$ cat src/rtl/param_stack_if.sv
// Push/pop handshake and status bundle for param_stack.
// The master drives the strobes and data. The slave is the stack and drives the read port and flags.
interface param_stack_if #(
  parameter int WIDTH = 8,
  parameter int AW    = 5
);
  logic             push;
  logic             pop;
  logic [WIDTH-1:0] din;
  logic [WIDTH-1:0] dout;
  logic             dout_valid;
  logic [AW:0]      count;
  logic             empty;
  logic             full;
  logic             almost_full;
  logic             overflow;
  logic             underflow;

  modport master (
    output push, pop, din,
    input  dout, dout_valid, count, empty, full, almost_full, overflow, underflow
  );

  modport slave (
    input  push, pop, din,
    output dout, dout_valid, count, empty, full, almost_full, overflow, underflow
  );
endinterface

$ cat src/rtl/param_stack.sv
// Parametrised LIFO stack with a registered read port, status flags and error pulses.
// A simultaneous push and pop replaces the top entry, or passes din straight through when the stack is empty.
module param_stack #(
  parameter int WIDTH     = 8,
  parameter int DEPTH     = 32,
  parameter int AW        = 5,
  parameter int AFULL_LVL = 30
) (
  input  logic         i_clk,
  input  logic         i_rst,
  param_stack_if.slave s_if
);

  localparam logic [AW:0] LP_DEPTH = (AW+1)'(DEPTH);
  localparam logic [AW:0] LP_AFULL = (AW+1)'(AFULL_LVL);

  logic [WIDTH-1:0] r_mem [DEPTH];
  logic [AW:0]      r_sp;
  logic [WIDTH-1:0] r_dout;
  logic             r_dout_valid;
  logic             r_overflow;
  logic             r_underflow;

  logic          w_empty;
  logic          w_full;
  logic          w_do_push;
  logic          w_do_pop;
  logic          w_replace;
  logic          w_bypass;
  logic          w_wr_en;
  logic [AW-1:0] w_top_idx;
  logic [AW-1:0] w_wr_idx;

  assign w_empty   = (r_sp == '0);
  assign w_full    = (r_sp == LP_DEPTH);
  assign w_do_push = s_if.push & ~s_if.pop & ~w_full;
  assign w_do_pop  = s_if.pop & ~s_if.push & ~w_empty;
  assign w_replace = s_if.push & s_if.pop & ~w_empty;
  assign w_bypass  = s_if.push & s_if.pop & w_empty;
  assign w_wr_en   = ~i_rst & (w_do_push | w_replace);

  // At sp == 2**AW the low bits are zero, so the subtraction wraps to the correct top slot.
  assign w_top_idx = r_sp[AW-1:0] - {{(AW-1){1'b0}}, 1'b1};
  assign w_wr_idx  = w_replace ? w_top_idx : r_sp[AW-1:0];

  // The storage array has no reset: its contents are invisible while sp is 0.
  always_ff @(posedge i_clk) begin
    if (w_wr_en) begin
      r_mem[w_wr_idx] <= s_if.din;
    end
  end

  always_ff @(posedge i_clk) begin
    if (i_rst) begin
      r_sp         <= '0;
      r_dout       <= '0;
      r_dout_valid <= 1'b0;
      r_overflow   <= 1'b0;
      r_underflow  <= 1'b0;
    end else begin
      r_dout_valid <= w_do_pop | w_replace | w_bypass;
      r_overflow   <= s_if.push & ~s_if.pop & w_full;
      r_underflow  <= s_if.pop & ~s_if.push & w_empty;
      if (w_do_push) begin
        r_sp <= r_sp + 1'b1;
      end else if (w_do_pop) begin
        r_sp <= r_sp - 1'b1;
      end
      if (w_do_pop | w_replace) begin
        r_dout <= r_mem[w_top_idx];
      end else if (w_bypass) begin
        r_dout <= s_if.din;
      end
    end
  end

  assign s_if.dout        = r_dout;
  assign s_if.dout_valid  = r_dout_valid;
  assign s_if.count       = r_sp;
  assign s_if.empty       = w_empty;
  assign s_if.full        = w_full;
  assign s_if.almost_full = (r_sp >= LP_AFULL);
  assign s_if.overflow    = r_overflow;
  assign s_if.underflow   = r_underflow;

endmodule

$ cat src/flat_wrapper.sv
// flat-port wrapper written by rule: the top's interface ports become plain ports
module param_stack_flat 
#(
  parameter int WIDTH     = 8,
  parameter int DEPTH     = 32,
  parameter int AW        = 5,
  parameter int AFULL_LVL = 30
)
  (i_clk, i_rst, s_if_push, s_if_pop, s_if_din, s_if_dout, s_if_dout_valid, s_if_count, s_if_empty, s_if_full, s_if_almost_full, s_if_overflow, s_if_underflow);
  param_stack_if #(.WIDTH(WIDTH), .AW(AW)) s_if_i ();
  input  logic i_clk;
  input  logic i_rst;
  input wire logic [$bits(s_if_i.push)-1:0] s_if_push;
  input wire logic [$bits(s_if_i.pop)-1:0] s_if_pop;
  input wire logic [$bits(s_if_i.din)-1:0] s_if_din;
  output wire logic [$bits(s_if_i.dout)-1:0] s_if_dout;
  output wire logic [$bits(s_if_i.dout_valid)-1:0] s_if_dout_valid;
  output wire logic [$bits(s_if_i.count)-1:0] s_if_count;
  output wire logic [$bits(s_if_i.empty)-1:0] s_if_empty;
  output wire logic [$bits(s_if_i.full)-1:0] s_if_full;
  output wire logic [$bits(s_if_i.almost_full)-1:0] s_if_almost_full;
  output wire logic [$bits(s_if_i.overflow)-1:0] s_if_overflow;
  output wire logic [$bits(s_if_i.underflow)-1:0] s_if_underflow;
  assign s_if_i.push = s_if_push;
  assign s_if_i.pop = s_if_pop;
  assign s_if_i.din = s_if_din;
  assign s_if_dout = s_if_i.dout;
  assign s_if_dout_valid = s_if_i.dout_valid;
  assign s_if_count = s_if_i.count;
  assign s_if_empty = s_if_i.empty;
  assign s_if_full = s_if_i.full;
  assign s_if_almost_full = s_if_i.almost_full;
  assign s_if_overflow = s_if_i.overflow;
  assign s_if_underflow = s_if_i.underflow;
  param_stack #(.WIDTH(WIDTH), .DEPTH(DEPTH), .AW(AW), .AFULL_LVL(AFULL_LVL)) u_core (.i_clk(i_clk), .i_rst(i_rst), .s_if(s_if_i));
endmodule
$ cat config.mk
export PLATFORM = ihp-sg13g2
export DESIGN_NAME = param_stack_flat
export DESIGN_NICKNAME = d
export VERILOG_FILES = /design/src/rtl/param_stack_if.sv /design/src/rtl/param_stack.sv /design/src/flat_wrapper.sv
export SDC_FILE = /design/constraint.sdc
export NUM_CORES = 1
export LEC_CHECK = 0
export BUFFER_PORTS_ARGS = -buffer_cell sg13g2_buf_2
export CAP_MARGIN = 20
export CORE_AREA = 25 25 322 266
export DETAILED_ROUTE_END_ITERATION = 7
export DIE_AREA = 0 0 347 291
export GPL_ROUTABILITY_DRIVEN = 0
export RECOVER_POWER = 50
export REMOVE_ABC_BUFFERS = 1
export SLEW_MARGIN = 15
export SYNTH_ARGS = -nofsm -noshare
export SYNTH_HDL_FRONTEND = slang
export SYNTH_SLANG_ARGS = --single-unit
$ cat constraint.sdc
create_clock -name i_clk -period 4.3 [get_ports i_clk]
set_input_delay 0.215 -clock i_clk [delete_from_list [all_inputs] [get_ports i_clk]]
set_output_delay 0.215 -clock i_clk [all_outputs]
set_load 0.05 [all_outputs]
==> results of run 1 <==
==> kinds of logic after synthesis <==
| family | Yosys count | share of synthesized area, % |
|---|---|---|
| muxes | 312 | 25.9 |
| DFF | 273 | 54.6 |
| and+or+nand+nor | 198 | 7.14 |
| AOI/OAI and AO/OA | 154 | 6.43 |
| buffers and inverters | 140 | 5.45 |
| xor gates and xnor gates | 9 | 0.533 |
| other | 1 | 0.0296 |
==> path summary, 6_finish.rpt <==
kind,start,slack [ns],end
max reg2reg,u_core.s_if.count[2],1.58,u_core.s_if.dout[6]
min reg2reg,u_core.r_mem[10][0],0.31,u_core.r_mem[10][0]
min,s_if_din[6],0.15,u_core.r_mem[2][6]
max,u_core.s_if.count[2],1.58,u_core.s_if.dout[6]
==> layer usage <==
layer | wire, microns | vias to the layer above | share of wire, %
Metal5 | 180 | - | 0.36
Metal4 | 1100 | 17 | 2.2
Metal3 | 25200 | 161 | 51
Metal2 | 23300 | 4150 | 47
Metal1 | - | 4508 | -
==> worst reg2reg max path, delay by kind of cell (launching register included) <==
family	cells	stage delay, ns
AO/OA/AOI/OAI	1	0.17
XOR/XNOR	1	0.56
AND/OR/NAND/NOR	4	1.01
flip-flops	1	0.20
buffers and inverters	3	0.63
==> cell usage after synthesis, drive strengths merged (2+ instances only) <==
cell type,n
a21o,9
a21oi,52
a221oi,19
a22oi,24
and2,22
and3,3
buf,118
dfrbpq,273
inv,22
mux2,278
mux4,34
nand2,33
nand2b,25
nand3,15
nor2,51
nor2b,10
nor3,21
nor4,8
o21ai,50
or2,4
or3,2
xnor2,7
xor2,2
==> state kept, by name (all words and copies together), names as in the netlist <==
register	count
u_core.r_mem	256
u_core.s_if.dout_valid	1
u_core.s_if.dout	8
u_core.s_if.overflow	1
u_core.s_if.underflow	1
u_core.s_if.count	6
==> metrics by stage <==
| step | area (sq um) | instances |
|---|---|---|
| global placement | 26300 | 1368 |
| detailed placement | 26300 | 1368 |
| floorplan | 25300 | 1241 |
| global route | 28400 | 1419 |
| finish | 28400 | 1419 |
| CTS | 28500 | 1419 |
==> layout make-up <==
cell class	count	area [sq um]
Clock buffer	50	2270
Clock inverter	1	5.44
Fill cell	4158	42100
Inverter	22	122
Multi-Input combinational cell	673	9750
Sequential cell	273	13400
Tie cell	273	1980
Timing Repair Buffer	127	943
==> where the power goes <==
group          internal, mW  switching (mW)
logic                 0.907            1.08
clock network          1.69           0.798
registers              4.27           0.222
==> layout by cell type (no fill, tap or decap), types with 2 or more instances in the layout <==
cell,n
a21o_1,9
a21oi_1,52
a221oi_1,19
a22oi_1,24
and2_1,22
and3_1,2
buf_1,115
buf_16,50
buf_2,12
dfrbpq_1,273
inv_1,22
mux2_1,278
mux4_1,34
nand2_1,32
nand2b_1,25
nand3_1,15
nor2_1,50
nor2b_1,9
nor3_1,21
nor4_1,8
o21ai_1,50
or2_1,4
or3_1,2
tiehi,273
xnor2_1,7
xor2_1,2
==> results.cfg, run 1 <==
[status]
status = complete, no violations

[sta]
period_share_pct = 63.4
holdWs_ns = 0.155
drv_slew = 0
max-slew-margin-rel_pct = 58.5
fin_ws_ns = 1.58
min_period_ns = 2.72
final-setup-viol-count = 0
worst_slew_pin_slew_ns = 1.04
clock_skew_ns = 0.0108
finalSetupTns_ns = 0
hold_viol = 0
drv_fanout = 0
max_freq_mhz = 367
rsz0062_at_grt = false

[critical_path]
reg2reg_depth = 9
crit_fanout = 8
worstPathArrival_ns = 2.84
crit_family = simple AND/OR/NAND/NOR gates
crit_type = reg -> reg
max_stage_delay_ns = 0.69
start_kind = register
path_common_cell = buf_1
cp_cell_sequence = buf_1 > buf_1 > nor4_1 > xnor2_1 > buf_1 > and2_1 > nor3_1 > or3_1 > a221oi_1
cp_slowest_cell = nor4_1
cp-end-kind = register
crit_cells = 9
critPathBufInv = 3
worstPathRequired_ns = 4.42

[die]
coreArea_sq_mm = 0.0705
dieArea_sq_mm = 0.101
num_io_pins = 32
die_h_microns = 291
initial_utilization_pct = 34.8
rows = 63
chipWidth_microns = 347
well_tap_count = 0

[synth]
syn-instance-count = 1087
synth_top_area_share_pct = 54.6
yosysTopAreaCell = dfrbpq_1
synth_ff_type = dfrbpq_1
synth_area_per_cell_sq_um = 22.6
synthDistinctLibCells = 38
ys_warn_count = 1
yosys_register_bits = 273
ys_seq_area_share_pct = 54.6
ys_top_cells_by_area = dfrbpq_1 55%, mux2_1 21%, mux4_1 5.3%
syn_area_sq_mm = 0.0245

[global_routing]
overflow = 0
use_metal4_pct = 0.146
grt_start_max_net_pins = 9
top_usage_layer = Metal2
grt_pass1_vias = 9590
metal2_usage_pct = 13.6
metal3_usage_pct = 11.8
grt_usage_pct = 6.36
grt_antenna_before_repair = 0
grt_pass1_wl_mm = 73.8

[routing]
wl_mm = 49.8
wl_per_cell_microns = 35.1
dr.first_iter.drc_count = 442
drc_errors = 0
drt-pass1-iter-count = 4
vias = 8836
viasPerCell = 6.23
ant_nets = 0

[power]
power_density_mw_per_mm2 = 315
p_leak_nw = 2800
finalPower_mw = 8.97
vdd_drop_max_mv = 5.09

[placement]
io_buffers = 31
dp_slack_ns = 1.68
dp_hpwl_mm = 37.4

[worst_hold_path]
hold_path.class = in -> reg
holdPathStages = 2

[layout]
syn2layout_area_growth_pct = 16.0
nets = 1426
utilization_pct = 40.3
insertedDiodeCount = 0
drive_gt1_share_pct = 4.72

[cts]
clock_latency_ns = 0.27
clk_pin_slew_worst_paths_ns = 0.02
h-tree-depth = 3
cts_root_buf = buf_16
cts_buffer_depth = 3
cts_tree = done
numClockSinks = 273
cts-resized-gates = 0
cts_setup_buffers = 0
cts-hold-fix-buffers = 0
numCtsBuffers = 44

[flow_run]
cap_violations = 0
No activity file was read; power rests on OpenSTA's default activity.
==> inputs of run 2 (changes only) <==
==> constraint.sdc (replaced) <==
create_clock -name i_clk -period 2.5 [get_ports i_clk]
set_input_delay 0.125 -clock i_clk [delete_from_list [all_inputs] [get_ports i_clk]]
set_output_delay 0.125 -clock i_clk [all_outputs]
set_load 0.05 [all_outputs]
==> results.cfg, run 2 (synthesis gave the netlist of run 1 again) <==
[status]
status = complete, no violations

[die]
chipWidth_microns = 347
initial_utilization_pct = 34.8
dieArea_sq_mm = 0.101
well_tap_count = 0
num_io_pins = 32
coreArea_sq_mm = 0.0705
rows = 63
die_h_microns = 291

[routing]
drc_errors = 0
ant_nets = 0
drt-pass1-iter-count = 4
dr.first_iter.drc_count = 532
wl_metal3_mm = 26.1
wl_per_cell_microns = 35.6
routed-wl-metal4_mm = 1.11
wl_mm = 51.0
highest_layer = Metal5
viasPerCell = 6.19
vias = 8858
drt-metal2-wl_mm = 23.6

[power]
power_density_mw_per_mm2 = 542
p_leak_nw = 2800
vdd_drop_max_mv = 5.84

[layout]
utilization_pct = 40.5
largest_register_ffs = 256
nets = 1438
syn2layout_area_growth_pct = 16.5
final_cell_mix = 278 x mux2_1, 273 x dfrbpq_1, 273 x tiehi
insertedDiodeCount = 0
layout_commonest_cell = mux2_1
postLayoutCellArea_sq_mm = 0.0285
regMostFlops = u_core.r_mem
drive_gt1_share_pct = 4.89

[critical_path]
start_kind = register
worstPathRequired_ns = 2.64
crit_fanout = 8
cp-end-kind = register
worstPathArrival_ns = 2.40
crit_type = reg -> reg
r2r_slack_ns = 0.24

[sta]
min_period_ns = 2.26
rsz0062_at_grt = false
period_share_pct = 90.4
clock_skew_ns = 0.0116
hold_viol = 0
drv_fanout = 0
holdWs_ns = 0.0889
final-setup-viol-count = 0
fin_ws_ns = 0.239
worst_slew_pin_slew_ns = 0.695
max_freq_mhz = 442
drv_slew = 0
max-slew-margin-rel_pct = 72.3

[cts]
cts_tree = done
cts_setup_buffers = 0
numCtsBuffers = 44
clk_pin_slew_worst_paths_ns = 0.02
cts-resized-gates = 0
h-tree-depth = 3
clock_latency_ns = 0.27
numClockSinks = 273
cts-hold-fix-buffers = 0
cts_buffer_depth = 3
cts_root_buf = buf_16

[flow_run]
cap_violations = 0

[placement]
dp_hpwl_mm = 38.0
dp_slack_ns = 0.361
placed_cell_area_sq_mm = 0.0263
io_buffers = 31

[worst_hold_path]
hold_path.class = in -> reg

[global_routing]
grt_usage_pct = 6.51
grt_antenna_before_repair = 0
overflow = 0
grt_pass1_wl_mm = 75.1
grt_start_max_net_pins = 9
grt_pass1_vias = 9726
==> run 2: changes by cell type in the layout (fill, tap and decap cells not counted) <==
cell / before / now
nor2_2: 1 / 2
nor2_1: 50 / 49
nor3_1: 21 / 19
buf_1: 115 / 127
nor3_2: 0 / 2
==> run 2: through the flow <==
stage / cells / power, mW / TNS (ns)
2_1_floorplan: 1241 / 10.2 / -123.75
3_3_place_gp: 1380 / 11.2 / 0
3_5_place_dp: 1380 / 11.2 / 0
4_1_cts: 1431 / 15.5 / 0
5_1_grt: 1431 / 16.0 / 0
6_report: 1431 / 15.5 / 0
==> run 2: final cells by class <==
class / count / area [sq um]
Timing Repair Buffer: 139 / 1030
Tie cell: 273 / 1980
Fill cell: 4156 / 42000
Sequential cell: 273 / 13400
Inverter: 22 / 122
Clock inverter: 1 / 5.44
Multi-Input combinational cell: 673 / 9770
Clock buffer: 50 / 2270
==> run 2: power by group <==
part	internal, mW	switching (mW)
clock	2.91	1.40
sequential	7.34	0.387
combinational	1.56	1.87
==> run 2: final timing paths <==
kind              cells past startpoint                   to            startpoint
setup reg to reg                      7   u_core.r_mem[1][2]  u_core.s_if.count[1]
setup / recovery                      7   u_core.r_mem[1][2]  u_core.s_if.count[1]
hold reg to reg                       1   u_core.r_mem[7][2]    u_core.r_mem[7][2]
hold / removal                        2  u_core.r_mem[12][2]           s_if_din[2]
==> run 2: worst max-delay path, cell delays in order, from the launching register on <==
cell	delay, ns
dfrbpq_1	0.27
buf_1	0.18
nor2b_1	0.15
a22oi_1	0.09
nor2b_1	0.35
inv_1	0.24
nor2_1	0.57
mux2_1	0.28
==> run 2: layer usage <==
layer | up-vias | track usage [%]
Metal1 | 4541 | -
Metal2 | 4130 | 13.6
Metal3 | 171 | 12.4
Metal4 | 16 | 0.100
Metal5 | - | 0.0302
==> inputs of run 3 (changes only) <==
--- a/config.mk
+++ b/config.mk
@@ -7,9 +7,9 @@
 export LEC_CHECK = 0
 export BUFFER_PORTS_ARGS = -buffer_cell sg13g2_buf_2
 export CAP_MARGIN = 20
-export CORE_AREA = 25 25 322 266
+export CORE_AREA = 20 20 317 261
 export DETAILED_ROUTE_END_ITERATION = 7
-export DIE_AREA = 0 0 347 291
+export DIE_AREA = 0 0 337 281
 export GPL_ROUTABILITY_DRIVEN = 0
 export RECOVER_POWER = 50
 export REMOVE_ABC_BUFFERS = 1
==> results.cfg, run 3 (synthesis gave the netlist of run 1 again) <==
[cts]
numClockSinks = 273
clk_pin_slew_worst_paths_ns = 0.03
cts_buffer_depth = 3
h-tree-depth = 3
cts_setup_buffers = 0
cts_root_buf = buf_16
cts_tree = done
numCtsBuffers = 44
clock_latency_ns = 0.27

[critical_path]
cp-end-kind = register
worstPathArrival_ns = 2.34
start_kind = register
r2r-start = u_core.s_if.count[1]
crit_type = reg -> reg
timing.rr.end = u_core.r_mem[7][0]
cp-startpoint = u_core.s_if.count[1]
reg2reg_depth = 7
r2r_slack_ns = 0.30
worstPathRequired_ns = 2.64
crit_fanout = 8

[sta]
clock_skew_ns = 0.00711
holdWs_ns = 0.0770
fin_ws_ns = 0.300
worst_slew_pin_slew_ns = 0.474
drv_fanout = 0
min_period_ns = 2.20
max-slew-margin-rel_pct = 81.1
finalSetupTns_ns = 0
max_freq_mhz = 455
drv_slew = 0
rsz0062_at_grt = false
period_share_pct = 88.0
hold_viol = 0
final-setup-viol-count = 0

[routing]
ant_nets = 0
dr.first_iter.drc_count = 461
drc_errors = 0
viasPerCell = 6.12
wl_mm = 49.8
routed-wl-metal4_mm = 1.38
drt-pass1-iter-count = 5
wl_metal3_mm = 25.1
vias = 8875
drt-metal2-wl_mm = 23.1
wl_per_cell_microns = 34.4

[layout]
largest_register_ffs = 256
final_cell_mix = 278 x mux2_1, 273 x dfrbpq_1, 273 x tiehi
layout_commonest_cell = mux2_1
fill_cells = 4150
insertedDiodeCount = 0
drive_gt1_share_pct = 5.24
final_cells = 1450
syn2layout_area_growth_pct = 17.1
nets = 1457
regMostFlops = u_core.r_mem

[global_routing]
grt_usage_pct = 6.86
overflow = 0
grt_pass1_wl_mm = 74.4
grt_start_max_net_pins = 9
grt_antenna_before_repair = 0
grt_pass1_vias = 9604

[placement]
dp_cells = 1398
dp_slack_ns = 0.371
io_buffers = 31
dp_hpwl_mm = 37.6

[die]
rows = 63
coreArea_sq_mm = 0.0706
initial_utilization_pct = 34.7
chipWidth_microns = 337
die_h_microns = 281
num_io_pins = 32
well_tap_count = 0
dieArea_sq_mm = 0.0947

[worst_hold_path]
holdPathEnd = u_core.r_mem[16][5]
hold_path.class = in -> reg
hp-start = s_if_din[5]
holdPathStages = 2

[flow_run]
cap_violations = 0

[power]
power_density_mw_per_mm2 = 540
p_leak_nw = 2800
vdd_drop_max_mv = 6.57

[status]
status = complete, no violations
-- run 3: cell count changes in the layout (fill, tap and decap cells not counted), sizes merged --
| cell | before | now |
|---|---|---|
| buf | 189 | 207 |
| dlygate4sd3 | 0 | 1 |
-- run 3: area by class of cell --
| class | count | area [sq um] | share of cell area, % |
|---|---|---|---|
| tie | 273 | 1980 | 6.90 |
| clock inverter | 1 | 5.44 | 0.0190 |
| clock buffer | 50 | 2270 | 7.90 |
| timing repair buffer | 158 | 1180 | 4.12 |
| inverter | 22 | 122 | 0.423 |
| multi-input combinational | 673 | 9780 | 34.1 |
| sequential | 273 | 13400 | 46.6 |
-- run 3: routing by layer --
layer | global-route usage [%] | share of wire, % | up-vias
Metal4 | 0.0310 | 2.8 | 6
Metal5 | 0.0761 | 0.36 | -
Metal3 | 12.7 | 50 | 226
Metal2 | 14.7 | 46 | 4064
Metal1 | - | - | 4579
-- run 3: report_power, final --
| part | internal, mW | switching (mW) | total (mW) |
|---|---|---|---|
| combinational | 1.59 | 1.93 | 3.51 |
| sequential | 7.34 | 0.368 | 7.70 |
| clock | 2.91 | 1.38 | 4.29 |
| total | 11.8 | 3.67 | 15.5 |
-- run 3: through the flow --
| stage | power (mW) | cell area [sq um] | utilization [%] |
|---|---|---|---|
| after detailed placement | 11.3 | 26500 | 37.5 |
| after global placement | 11.2 | 26500 | 37.5 |
| after floorplan | 10.2 | 25300 | - |
| after CTS | 15.5 | 28800 | 40.7 |
| final | 15.5 | 28700 | 40.6 |
| after global routing | 16.0 | 28700 | 40.6 |
-- run 3: critical path, cell delays in order, from the launching register on --
cell and delay (ns):
dfrbpq_1 0.25, buf_1 0.24, or2_1 0.25, nor2_1 0.30
a22oi_1 0.16, nor2_1 0.24, nor2b_2 0.40, mux2_1 0.25
-- run 3: worst max path at each step --
stage	to	depth (start not counted)	slack [ns]
finish	u_core.r_mem[7][0]	7	0.30
CTS	u_core.s_if.dout[4]	8	0.37
floorplan	u_core.r_mem[4][1]	4	-0.74
global route	u_core.r_mem[11][3]	7	0.12
detailed placement	u_core.s_if.dout[4]	8	0.37
global placement	u_core.s_if.dout[4]	8	0.44
-- run 3: repair_timing --
action | in CTS | in global routing
gates resized for setup | 0 | 0
hold endpoints to repair | 1 | 0
hold buffers | 1 | 0
